File: src/rtl/pipelined_addsub.sv
// pipelined_addsub: chunked carry-pipelined add/sub with Y86 flags.
// Build option ADDSUB_SAT_EN clamps overflowed results to the signed limit.
module pipelined_addsub #(
    parameter int WIDTH  = 64,
    parameter int STAGES = 4
) (
    input  logic             clk,
    input  logic             rst,
    input  logic             in_valid,
    output logic             in_ready,
    input  logic [WIDTH-1:0] a,
    input  logic [WIDTH-1:0] b,
    input  logic             cin,
    input  logic             sub,
    output logic             out_valid,
    input  logic             out_ready,
    output logic [WIDTH-1:0] result,
    output logic             zf,
    output logic             sf,
    output logic             of,
    output logic             cf
);

    localparam int CHUNK = WIDTH / STAGES;

    generate
        if (WIDTH % STAGES != 0) begin : g_bad_cfg
            $error("pipelined_addsub: WIDTH must be a multiple of STAGES");
        end
    endgenerate

    // registered state leaving stage k
    logic [WIDTH-1:0] ra [STAGES];
    logic [WIDTH-1:0] rb [STAGES];
    logic [WIDTH-1:0] rr [STAGES];
    logic             rc [STAGES];
    logic             rs [STAGES];
    logic             rv [STAGES];

    // combinational view entering stage k
    logic [WIDTH-1:0] xa [STAGES];
    logic [WIDTH-1:0] xb [STAGES];
    logic [WIDTH-1:0] xr [STAGES];
    logic             xc [STAGES];
    logic             xs [STAGES];
    logic             xv [STAGES];
    logic [WIDTH-1:0] nr [STAGES];
    logic             nc [STAGES];

    logic [CHUNK:0]   t;
    logic [WIDTH-1:0] fres;
    logic             fof;
    logic             fcf;
    logic             advance;

    assign advance   = !out_valid || out_ready;
    assign in_ready  = advance;
    assign out_valid = rv[STAGES-1];

    // route stage inputs and resolve one chunk per stage
    always_comb begin
        t     = '0;
        xa[0] = a;
        xb[0] = sub ? ~b : b;
        xr[0] = '0;
        xc[0] = cin ^ sub;
        xs[0] = sub;
        xv[0] = in_valid;
        for (int k = 1; k < STAGES; k++) begin
            xa[k] = ra[k-1];
            xb[k] = rb[k-1];
            xr[k] = rr[k-1];
            xc[k] = rc[k-1];
            xs[k] = rs[k-1];
            xv[k] = rv[k-1];
        end
        for (int k = 0; k < STAGES; k++) begin
            t = {1'b0, xa[k][k*CHUNK +: CHUNK]}
              + {1'b0, xb[k][k*CHUNK +: CHUNK]}
              + {{CHUNK{1'b0}}, xc[k]};
            nr[k] = xr[k];
            nr[k][k*CHUNK +: CHUNK] = t[CHUNK-1:0];
            nc[k] = t[CHUNK];
        end
    end

    // final-stage flags; optional clamp on signed overflow
    always_comb begin
        fres = nr[STAGES-1];
        fof  = (xa[STAGES-1][WIDTH-1] == xb[STAGES-1][WIDTH-1])
            && (fres[WIDTH-1] != xa[STAGES-1][WIDTH-1]);
        fcf  = nc[STAGES-1] ^ xs[STAGES-1];
`ifdef ADDSUB_SAT_EN
        if (fof) begin
            if (xa[STAGES-1][WIDTH-1])
                fres = {1'b1, {(WIDTH-1){1'b0}}};
            else
                fres = {1'b0, {(WIDTH-1){1'b1}}};
        end
`else
        fres = fres;
`endif
    end

    // advance all stages together; bubbles never touch data or outputs
    always_ff @(posedge clk or posedge rst) begin
        if (rst) begin
            for (int k = 0; k < STAGES; k++) begin
                ra[k] <= '0;
                rb[k] <= '0;
                rr[k] <= '0;
                rc[k] <= 1'b0;
                rs[k] <= 1'b0;
                rv[k] <= 1'b0;
            end
            result <= '0;
            zf     <= 1'b0;
            sf     <= 1'b0;
            of     <= 1'b0;
            cf     <= 1'b0;
        end else if (advance) begin
            for (int k = 0; k < STAGES; k++) begin
                rv[k] <= xv[k];
                if (xv[k]) begin
                    ra[k] <= xa[k];
                    rb[k] <= xb[k];
                    rr[k] <= nr[k];
                    rc[k] <= nc[k];
                    rs[k] <= xs[k];
                end
            end
            if (xv[STAGES-1]) begin
                result <= fres;
                zf     <= (fres == '0);
                sf     <= fres[WIDTH-1];
                of     <= fof;
                cf     <= fcf;
            end
        end
    end

endmodule

File: config.mk
export PLATFORM = asap7
export DESIGN_NAME = pipelined_addsub
export DESIGN_NICKNAME = d
export VERILOG_FILES = /design/src/rtl/pipelined_addsub.sv
export SDC_FILE = /design/constraint.sdc
export NUM_CORES = 1
export LEC_CHECK = 0
export BUFFER_PORTS_ARGS = -buffer_cell BUFx4_ASAP7_75t_R
export CAP_MARGIN = 0
export CORE_MARGIN = 2
export CORE_UTILIZATION = 47
export CORNER = WC
export DETAILED_ROUTE_END_ITERATION = 12
export PLACE_DENSITY = 0.75
export SLEW_MARGIN = 0
export SYNTH_ARGS = -nofsm -noshare
export SYNTH_HDL_FRONTEND = slang
export SYNTH_SLANG_ARGS = --single-unit
File: constraint.sdc
# times in ps, capacitances in fF
create_clock -name clk -period 3200 [get_ports clk]
set_clock_uncertainty 10 [all_clocks]
set_input_delay 0 -clock clk [delete_from_list [all_inputs] [get_ports clk]]
set_output_delay 0 -clock clk [all_outputs]
set_load 5 [all_outputs]
==> impl_metrics.toml, run 1 <==
[finish]
syn_to_final_growth_pct = 24.7
drive_gt1_share_pct = 48.8
layout.nets = 2894
diodes = 0

[floorplanning]
ios = 204
core-area_um2 = 612
fp.dieH_um = 28.9
die_area_um2 = 838
rows = 91
fp.dieW_um = 28.9
start_util_pct = 47.8

[place]
dp.final_hpwl_mm = 4.36
port_buffers = 203
globalplace.congestion = 0.560

[detailed_routing]
drt-total-wl_mm = 6.10
wl_per_cell_um = 2.07
route.m3.wl_mm = 2.81
ant_nets = 0
m4WireLength_um = 576
highest_layer = "M5"
first_pass_iters = 4
vias = 19960
drc = 0
drt-m2-wl_mm = 2.55
viasPerCell = 6.77
drt_iter0_markers = 504

[critical_path]
cp.required_ps = 3283
crit_path_frequent_cell = "AO21x1"
critPathArrivalTime_ps = 833
cp-end-kind = "flop"
start_kind = "flop"
slowest_stage = "BUFx3"
crit_chain = "NOR2x2 -> INVx1 -> NAND2x1 -> BUFx6f -> BUFx3 -> OR2x2 -> AO21x1 -> AO21x1 -> AND3x1 -> BUFx2"
max_stage_delay_ps = 136
critPathKind = "reg -> reg"
cp_max_fo = 86

[timing]
max_freq_ghz = 1.33
fin_crit_sh_pct = 23.4
fin_setup_tns_ps = 0
finalCriticalPeriod_ps = 750
fin_hold_ws_ps = 7.30
finalHoldViolations = 0
rsz0062_at_grt = "false"
relSlewSlack_pct = 20.1
worst_pin_slew_ps = 256
finalSetupViolCount = 0
finalMaxSlewViolations = 0

[global_routing]
grt_pass1_wl_mm = 9.66
grt_pass1_vias = 18259
track_usage_pct = 8.70
grt_overflow = 0
grt_max_degree = 87

[power_and_ir_drop]
power.density_mw_per_mm2 = 1550
vdd_drop_max_v = 0.000592
leakagePower_nw = 3530

[clock_network]
htreeDepth = 1
cts_tree = "built"
cts_root_buf = "BUFx8"
clockBufferDepth = 3
insertion_delay_ps = 131
cts_made_buffers = 21
clock-sinks = 365
clkTransAtPathRegs_ps = 23

[synth]
synth.distinct_cells = 44
synth_most_common_cell = "DFFASRHQNx1"
synth_area_leader_cell = "DFFASRHQNx1"
yosys-top-cells-area = "DFFASRHQNx1 (47%), OA21x2 (7.8%), NAND2x1 (6.5%), AOI21x1 (5.9%), AND2x2 (5.7%)"
async_reset_ff_share_pct = 100
synth_common_cells = "DFFASRHQNx1 (365), OA21x2 (224), NAND2x1 (217)"
syn_area_um2 = 293
synth_top_area_share_pct = 47.3
ys.flop_type = "DFFASRHQNx1"
yosysSeqAreaShare_pct = 47.3
yosysWarnings = 1
synth.avg_cell_area_um2 = 0.157
syn_inst = 1865
ys_ff_latch = 365

[hold_path]
hold_path.class = "in -> async"

[status]
outcome = "finished clean"

[flow_run]
drv_cap = 0
[cell type report]
| type | count | area [um^2] |
|---|---|---|
| clock inverter | 4 | 0.306 |
| multi-input combinational | 1281 | 141 |
| tie | 365 | 16.0 |
| fill | 2829 | 247 |
| timing repair buffer | 600 | 50.3 |
| sequential | 365 | 138 |
| clock buffer | 32 | 7.96 |
| inverter | 118 | 5.21 |
| tap | 182 | 5.31 |
[cell families (layout without fill, tap and decap cells)]
| family | count (synthesis) | in the layout | synth area share (%) |
|---|---|---|---|
| xor gates and xnor gates | 176 | 176 | 9.70 |
| AOI/OAI and AO/OA | 515 | 515 | 19.8 |
| DFF | 365 | 365 | 47.3 |
| other | 1 | 365 | 0.0150 |
| adders and majority gates | 44 | 44 | 2.17 |
| and+or+nand+nor | 546 | 546 | 16.7 |
| buffers and inverters | 218 | 754 | 4.33 |
[metrics by stage]
stage               instance area [um^2]  utilization [%]  total power [W]  std cells  setup slack, ps
finish                               365             59.6         0.000566       2947             2450
global route                         365             59.6         0.000587       2947             2429
CTS                                  365             59.6         0.000567       2947             2476
detailed placement                   329             53.8         0.000480       2532             2506
global placement                     329             53.8         0.000476       2532             2509
floorplan                            308                -         0.000439       2229             1404
[routing by layer]
layer | GRT usage, % | vias to the layer above
M1 | - | 7530
M7 | 0 | -
M5 | 1.65 | 0
M6 | 0 | 0
M3 | 16.4 | 1025
M4 | 1.93 | 125
M2 | 22.8 | 11280
[report_power, final]
| group | switching, W | leakage [nW] | internal (W) | total [W] |
|---|---|---|---|---|
| clock | 0.0000353 | 173 | 0.0000408 | 0.0000762 |
| sequential | 0.0000418 | 990 | 0.000173 | 0.000216 |
| combinational | 0.000124 | 2370 | 0.000147 | 0.000274 |
| total | 0.000201 | 3530 | 0.000361 | 0.000566 |
[path summary, 6_finish.rpt]
kind	start	to	slack, ps	depth (start not counted)
min reg2reg	ra[189]	ra[189]	72	1
min in group clk	b[21]	rb[213]	9	6
min	rst	result[32]	7	6
max in group asynchronous	rst	ra[215]	2905	7
max	out_valid	nr[143]	2450	10
max reg2reg	out_valid	nr[143]	2450	10
[repair_timing]
| action | in CTS | in global routing |
|---|---|---|
| endpoints found under the setup margin | 0 | 0 |
| hold buffers | 379 | 0 |
| hold endpoints to repair | 182 | 0 |
| setup buffers | 0 | 0 |
[sequential cells by signal (all words and copies together), names as in the netlist]
signal     flops
cf             1
fres          48
nr            48
of             1
out_valid      1
ra            96
rb            96
rc             3
result        64
rs             3
rv             3
zf             1
[cells in the final DEF, fill, tap and decap left out, types with 3 or more instances in the layout]
cell,count
AND2x2,189
AND3x1,17
AND4x1,11
AND5x1,10
AO211x2,4
AO21x1,55
AO221x1,19
AO22x1,5
AO32x1,5
AOI21x1,149
BUFx10,5
BUFx16f,18
BUFx2,387
BUFx3,4
BUFx4,203
BUFx5,7
BUFx8,6
DFFASRHQNx1,365
FAx1,8
INVx1,117
INVx3,3
MAJx2,36
NAND2x1,217
NOR2x1,26
OA211x2,21
OA21x2,224
OA22x2,8
OA31x2,8
OAI21x1,8
OR2x2,47
OR3x1,15
OR5x1,4
TIEHIx1,365
XNOR2x1,10
XNOR2x2,69
XOR2x2,97
[critical path: cells and delay by family, from the launching register on]
family	cells	cell delay, ps
buffers and inverters	4	312
AND/OR/NAND/NOR	4	185
flip-flops	1	108
AO/OA/AOI/OAI	2	48
Power figures use the tool's default switching activity.
==> run 2, diff against run 1 <==
PLACE_DENSITY = 0.78   (was 0.75)
clock period = 650 ps   (was 3200 ps; I/O delays follow)
==> run 2 against run 1 <==
  * The flow now finishes with violations (setup timing)
  * Sequential cell count unchanged
  * Via count up 4.7%
  * Core utilization up 1.5 points
  * Worst hold slack worse by 4.4 ps
  * Cell count up 3.7%
  * Critical path depth up 3
  * Die area unchanged
  * Wire length up 5.6%
  * Critical path type unchanged
  * Largest power group unchanged
==> impl_metrics.toml, run 2 (synthesis results as in run 1) <==
[status]
outcome = "finished with violations"
violations = "setup timing"

[finish]
syn_to_final_growth_pct = 27.9
final_common_cell = "BUFx2"
fin_util_pct = 61.2
seq_area_um2 = 138
drive_gt1_share_pct = 50.9
diodes = 0
layout.nets = 3001
top_regs = "ra (96), rb (96), result (64)"
multi_input_area_um2 = 141
final_cells = 3055
layout_common_cells = "BUFx2 (481), DFFASRHQNx1 (365), TIEHIx1 (365), OA21x2 (224), NAND2x1 (217)"
fill_cells = 2796

[power_and_ir_drop]
leakagePower_nw = 3670
power_w = 0.00284
vdd_drop_max_v = 0.00266
seq_power_share_pct = 37.2
internal_power_w = 0.00183
sw_frac_of_total_pct = 35.5
p_clk_share_pct = 14.0
power.density_mw_per_mm2 = 7590
combPwrFrac_pct = 48.8
power_switching_w = 0.00101

[clock_network]
cts_root_buf = "BUFx8"
cts_tree = "built"
insertion_delay_ps = 138
cts_made_buffers = 22
clock-sinks = 365
clkTransAtPathRegs_ps = 24
clockBufferDepth = 3
htreeDepth = 1

[critical_path]
endpoint = "cf"
timing.rr.start = "rb[112]"
critical_path_depth = 13
critPathLaunch = "rb[112]"
start_kind = "flop"
reg2reg_to = "cf"
slowest_stage = "DFFASRHQNx1"
path_buf_inv = 2
r2r_cells = 13
crit_path_frequent_cell = "OA21x2"
cp-end-kind = "flop"
cp_max_fo = 2
critPathArrivalTime_ps = 756
crit_family = "compound AO/OA/AOI/OAI gates"
max_stage_delay_ps = 94
cp.required_ps = 736
critPathKind = "reg -> reg"
rrSetupSlack_ps = -20
crit_chain = "INVx2 -> FAx1 -> INVx1 -> FAx1 -> MAJx2 -> MAJx2 -> OA21x2 -> OA211x2 -> OA31x2 -> OR3x1 -> OA21x2 -> XOR2x2 -> OA21x2"

[floorplanning]
fp.dieH_um = 28.9
rows = 91
die_area_um2 = 838
start_util_pct = 47.8
core-area_um2 = 612
fp.dieW_um = 28.9
ios = 204

[timing]
relSlewSlack_pct = 16.1
finalHoldViolations = 0
finalWorstSetupSlack_ps = -19.6
finalCriticalPeriod_ps = 670
finalSetupViolCount = 3
fin_hold_ws_ps = 2.89
finalMaxSlewViolations = 0
fin_crit_sh_pct = 103
worst_pin_slew_ps = 269
rsz0062_at_grt = "true"
max_freq_ghz = 1.49

[detailed_routing]
first_pass_iters = 4
viasPerCell = 6.84
wl_per_cell_um = 2.11
drc = 0
drt_iter0_markers = 464
drt-total-wl_mm = 6.44
ant_nets = 0
vias = 20903

[hold_path]
hold_path.class = "in -> reg"
hp-start = "b[10]"

[global_routing]
m2_usage_pct = 20.8
grtUsagem4_pct = 2.21
track_usage_pct = 9.12
grt_overflow = 0
grt-busiest-layer = "M2"
grt_max_degree = 89
grt_pass1_vias = 19605
grt_pass1_wl_mm = 10.2
grtUsagem3_pct = 19.8

[flow_run]
drv_cap = 0

[place]
dp.cells = 2559
dp.final_hpwl_mm = 4.49
port_buffers = 203
globalplace.congestion = 0.563
## run 2: cell count changes in the layout (fill, tap and decap cells not counted), sizes merged
| cell | before | now |
|---|---|---|
| INV | 122 | 120 |
| BUF | 632 | 741 |
| CKINVDC | 0 | 1 |
## run 2: worst min-delay path, cell delays in order
cell and delay (ps):
BUFx4 31, XNOR2x2 34, XNOR2x2 37, XOR2x2 40, AO21x1 28
## run 2: how the worst min path moves through the flow
stage / endpoint / slack (ps) / depth (start not counted)
after CTS: nr[138] / 0.4 / 5
after floorplan: ra[226] / 5 / 1
after detailed placement: rb[245] / 34 / 2
final: nr[138] / 3 / 5
after global placement: rb[245] / 33 / 2
after global routing: rb[252] / 1 / 6
## run 2: metrics by stage
step | worst slack [ps] | area (um^2) | setup TNS, ps
floorplan | -2.92 | 310 | -5.47
global placement | -7.29 | 331 | -8.71
detailed placement | -14.2 | 331 | -27.1
CTS | -18.5 | 374 | -37.5
global route | -35.9 | 374 | -134
finish | -19.6 | 374 | -46.2
## run 2: final cells by class
| class | instances | area share (%) |
|---|---|---|
| tie | 365 | 4.27 |
| clock inverter | 3 | 0.144 |
| multi-input combinational | 1281 | 37.8 |
| clock buffer | 35 | 2.31 |
| sequential | 365 | 37.0 |
| inverter | 118 | 1.44 |
| timing repair buffer | 706 | 15.6 |
| tap | 182 | 1.42 |
## run 2: power by group through the flow
stage               Sequential (W)  Combinational, W  Clock [W]
finish                     0.00106           0.00138   0.000398
global route               0.00107           0.00145   0.000416
CTS                        0.00106           0.00138   0.000400
detailed placement         0.00106           0.00130          0
global placement           0.00106           0.00128          0
floorplan                  0.00102           0.00111          0
## run 2: repair_timing
action                     CTS  global route
hold endpoints to repair   292             3
setup buffers                3             4
hold buffers               448             3
pin swaps                   13            19
cloned                       0             0
setup endpoints to repair    6            11
## run 2: layer usage
layer / share of wire [%] / wire [um] / up-vias
M7: 0 / 0 / -
M6: 0 / 0 / 0
M5: 2.3 / 151 / 0
M4: 10 / 642 / 143
M3: 52 / 3340 / 1165
M2: 36 / 2310 / 11848
M1: - / - / 7747
==> run 3, diff against run 2 <==
CORE_ASPECT_RATIO = 2   (was unset)
PLACE_DENSITY = 0.75   (was 0.78)
clock period = 805 ps   (was 650 ps; I/O delays follow)
==> run 3 against run 2 <==
  * The run now ends clean
  * Fmax down 3.9%
  * Cell count shrank 0.46%
  * Die area grew 1.4%
  * Core utilization is 1.4 points lower
  * Combinational power fell by 22%
  * Final area shrank 1.5%
  * Critical path type unchanged
  * Critical endpoint unchanged
  * Highest routed layer unchanged
==> impl_metrics.toml, run 3 (synthesis results as in run 1) <==
[flow_run]
drv_cap = 0

[timing]
fin_hold_ws_ps = 7.28
worst_pin_slew_ps = 308
finalMaxSlewViolations = 0
relSlewSlack_pct = 3.60
max_freq_ghz = 1.44
finalCriticalPeriod_ps = 697
rsz0062_at_grt = "false"
finalHoldViolations = 0
finalWorstSetupSlack_ps = 108
fin_crit_sh_pct = 86.5
fin_setup_tns_ps = 0
finalSetupViolCount = 0

[finish]
top_regs = "ra (96), rb (96), result (64)"
drive_gt1_share_pct = 49.0
syn_to_final_growth_pct = 25.9
layout_common_cells = "BUFx2 (403), DFFASRHQNx1 (365), TIEHIx1 (365), OA21x2 (224), NAND2x1 (217)"
layout.nets = 2911
final_common_cell = "BUFx2"
fill_cells = 2960
diodes = 0

[status]
outcome = "finished clean"

[global_routing]
grt_pass1_wl_mm = 9.08
track_usage_pct = 7.92
grt_max_degree = 90
grt_overflow = 0
grt_pass1_vias = 17624

[power_and_ir_drop]
combPwrFrac_pct = 48.6
power_switching_w = 0.000782
vdd_drop_max_v = 0.00288
internal_power_w = 0.00142
leakagePower_nw = 3540
p_clk_share_pct = 12.9
power_w = 0.00221
seq_power_share_pct = 38.6
sw_frac_of_total_pct = 35.5
power.density_mw_per_mm2 = 5990

[detailed_routing]
drt_iter0_markers = 657
drt-total-wl_mm = 5.65
wl_per_cell_um = 1.86
viasPerCell = 6.43
drc = 0
first_pass_iters = 4
ant_nets = 0
vias = 19553

[hold_path]
hold_path.class = "in -> reg"
whs_path_depth = 6

[clock_network]
insertion_delay_ps = 132
clock-sinks = 365
cts_made_buffers = 19
cts_root_buf = "BUFx8"
clkTransAtPathRegs_ps = 25
cts_tree = "built"
clockBufferDepth = 3
htreeDepth = 1

[floorplanning]
fp.dieH_um = 39.3
fp.dieW_um = 21.6
core-area_um2 = 616
start_util_pct = 47.5
die_area_um2 = 850
ios = 204
rows = 130

[place]
globalplace.congestion = 0.552
port_buffers = 203
dp_slack_ps = 119
dp.final_hpwl_mm = 3.95

[critical_path]
critPathKind = "reg -> reg"
cp-end-kind = "flop"
crit_path_frequent_cell = "OA21x2"
r2r_cells = 13
slowest_stage = "DFFASRHQNx1"
cp_max_fo = 3
max_stage_delay_ps = 89
critPathArrivalTime_ps = 781
cp.required_ps = 889
crit_chain = "INVx1 -> FAx1 -> INVx1 -> FAx1 -> MAJx2 -> MAJx2 -> OA21x2 -> OA211x2 -> OA31x2 -> OR3x1 -> OA21x2 -> XOR2x2 -> OA21x2"
start_kind = "flop"
## run 3: changes by cell type in the layout (fill, tap and decap cells not counted), moves of 3 or more
cell	previous run	this run
BUFx16f	19	16
BUFx5	9	5
INVx1	111	117
INVx2	6	0
BUFx2	481	403
BUFx8	12	6
BUFx3	9	6
## run 3: critical path, delay by kind of cell (launching register included)
kind | cells | cell delay, ps
compound gates | 5 | 209
fa+ha+maj | 4 | 188
flops | 1 | 88
buf+inv | 2 | 66
xor+xnor | 1 | 48
simple gates | 1 | 48
## run 3: per-layer routing
| layer | track usage (%) | routed length, um | up-vias |
|---|---|---|---|
| M7 | 0 | 0 | - |
| M6 | 0 | 0 | 0 |
| M5 | 1.32 | 108 | 0 |
| M4 | 2.08 | 546 | 80 |
| M3 | 15.5 | 2700 | 968 |
| M2 | 20.0 | 2300 | 10943 |
| M1 | - | - | 7562 |
## run 3: power groups by stage
stage                     logic [W]  registers (W)  clock network [W]
after floorplan            0.000899       0.000828                  0
after global placement      0.00101       0.000857                  0
after detailed placement    0.00102       0.000860                  0
after CTS                   0.00107       0.000850           0.000288
after global routing        0.00112       0.000864           0.000300
final                       0.00107       0.000850           0.000284
## run 3: final cells by class
class,count,area [um^2],area share (%)
multi-input cells,1281,141,38.4
flip-flops and latches,365,138,37.6
tie cells,365,16.0,4.33
clock inverters,5,1.02,0.277
clock buffers,28,6.91,1.88
repair buffers,619,51.8,14.1
well taps,260,7.58,2.06
inverters,118,5.31,1.44
## run 3: path summary, 6_finish.rpt
kind / startpoint / end / slack [ps]
worst max register to register: rb[112] / cf / 108
worst min-delay path: a[40] / ra[232] / 7
min in group asynchronous: rst / result[35] / 13
max in group asynchronous: rst / rb[251] / 645
worst min register to register: rs[2] / rs[2] / 72
worst max-delay path: rb[112] / cf / 108
## run 3: what timing repair did
action | 4_1_cts | 5_1_grt
hold endpoints to repair | 211 | 4
hold buffers | 392 | 4
setup buffers | 0 | 0
## run 3: metrics by stage
step	instances	util (%)	cell area, um^2
3_5_place_dp	2612	53.8	332
4_1_cts	3037	59.8	368
2_1_floorplan	2229	-	308
5_1_grt	3041	59.8	368
6_report	3041	59.8	368
3_3_place_gp	2612	53.8	332
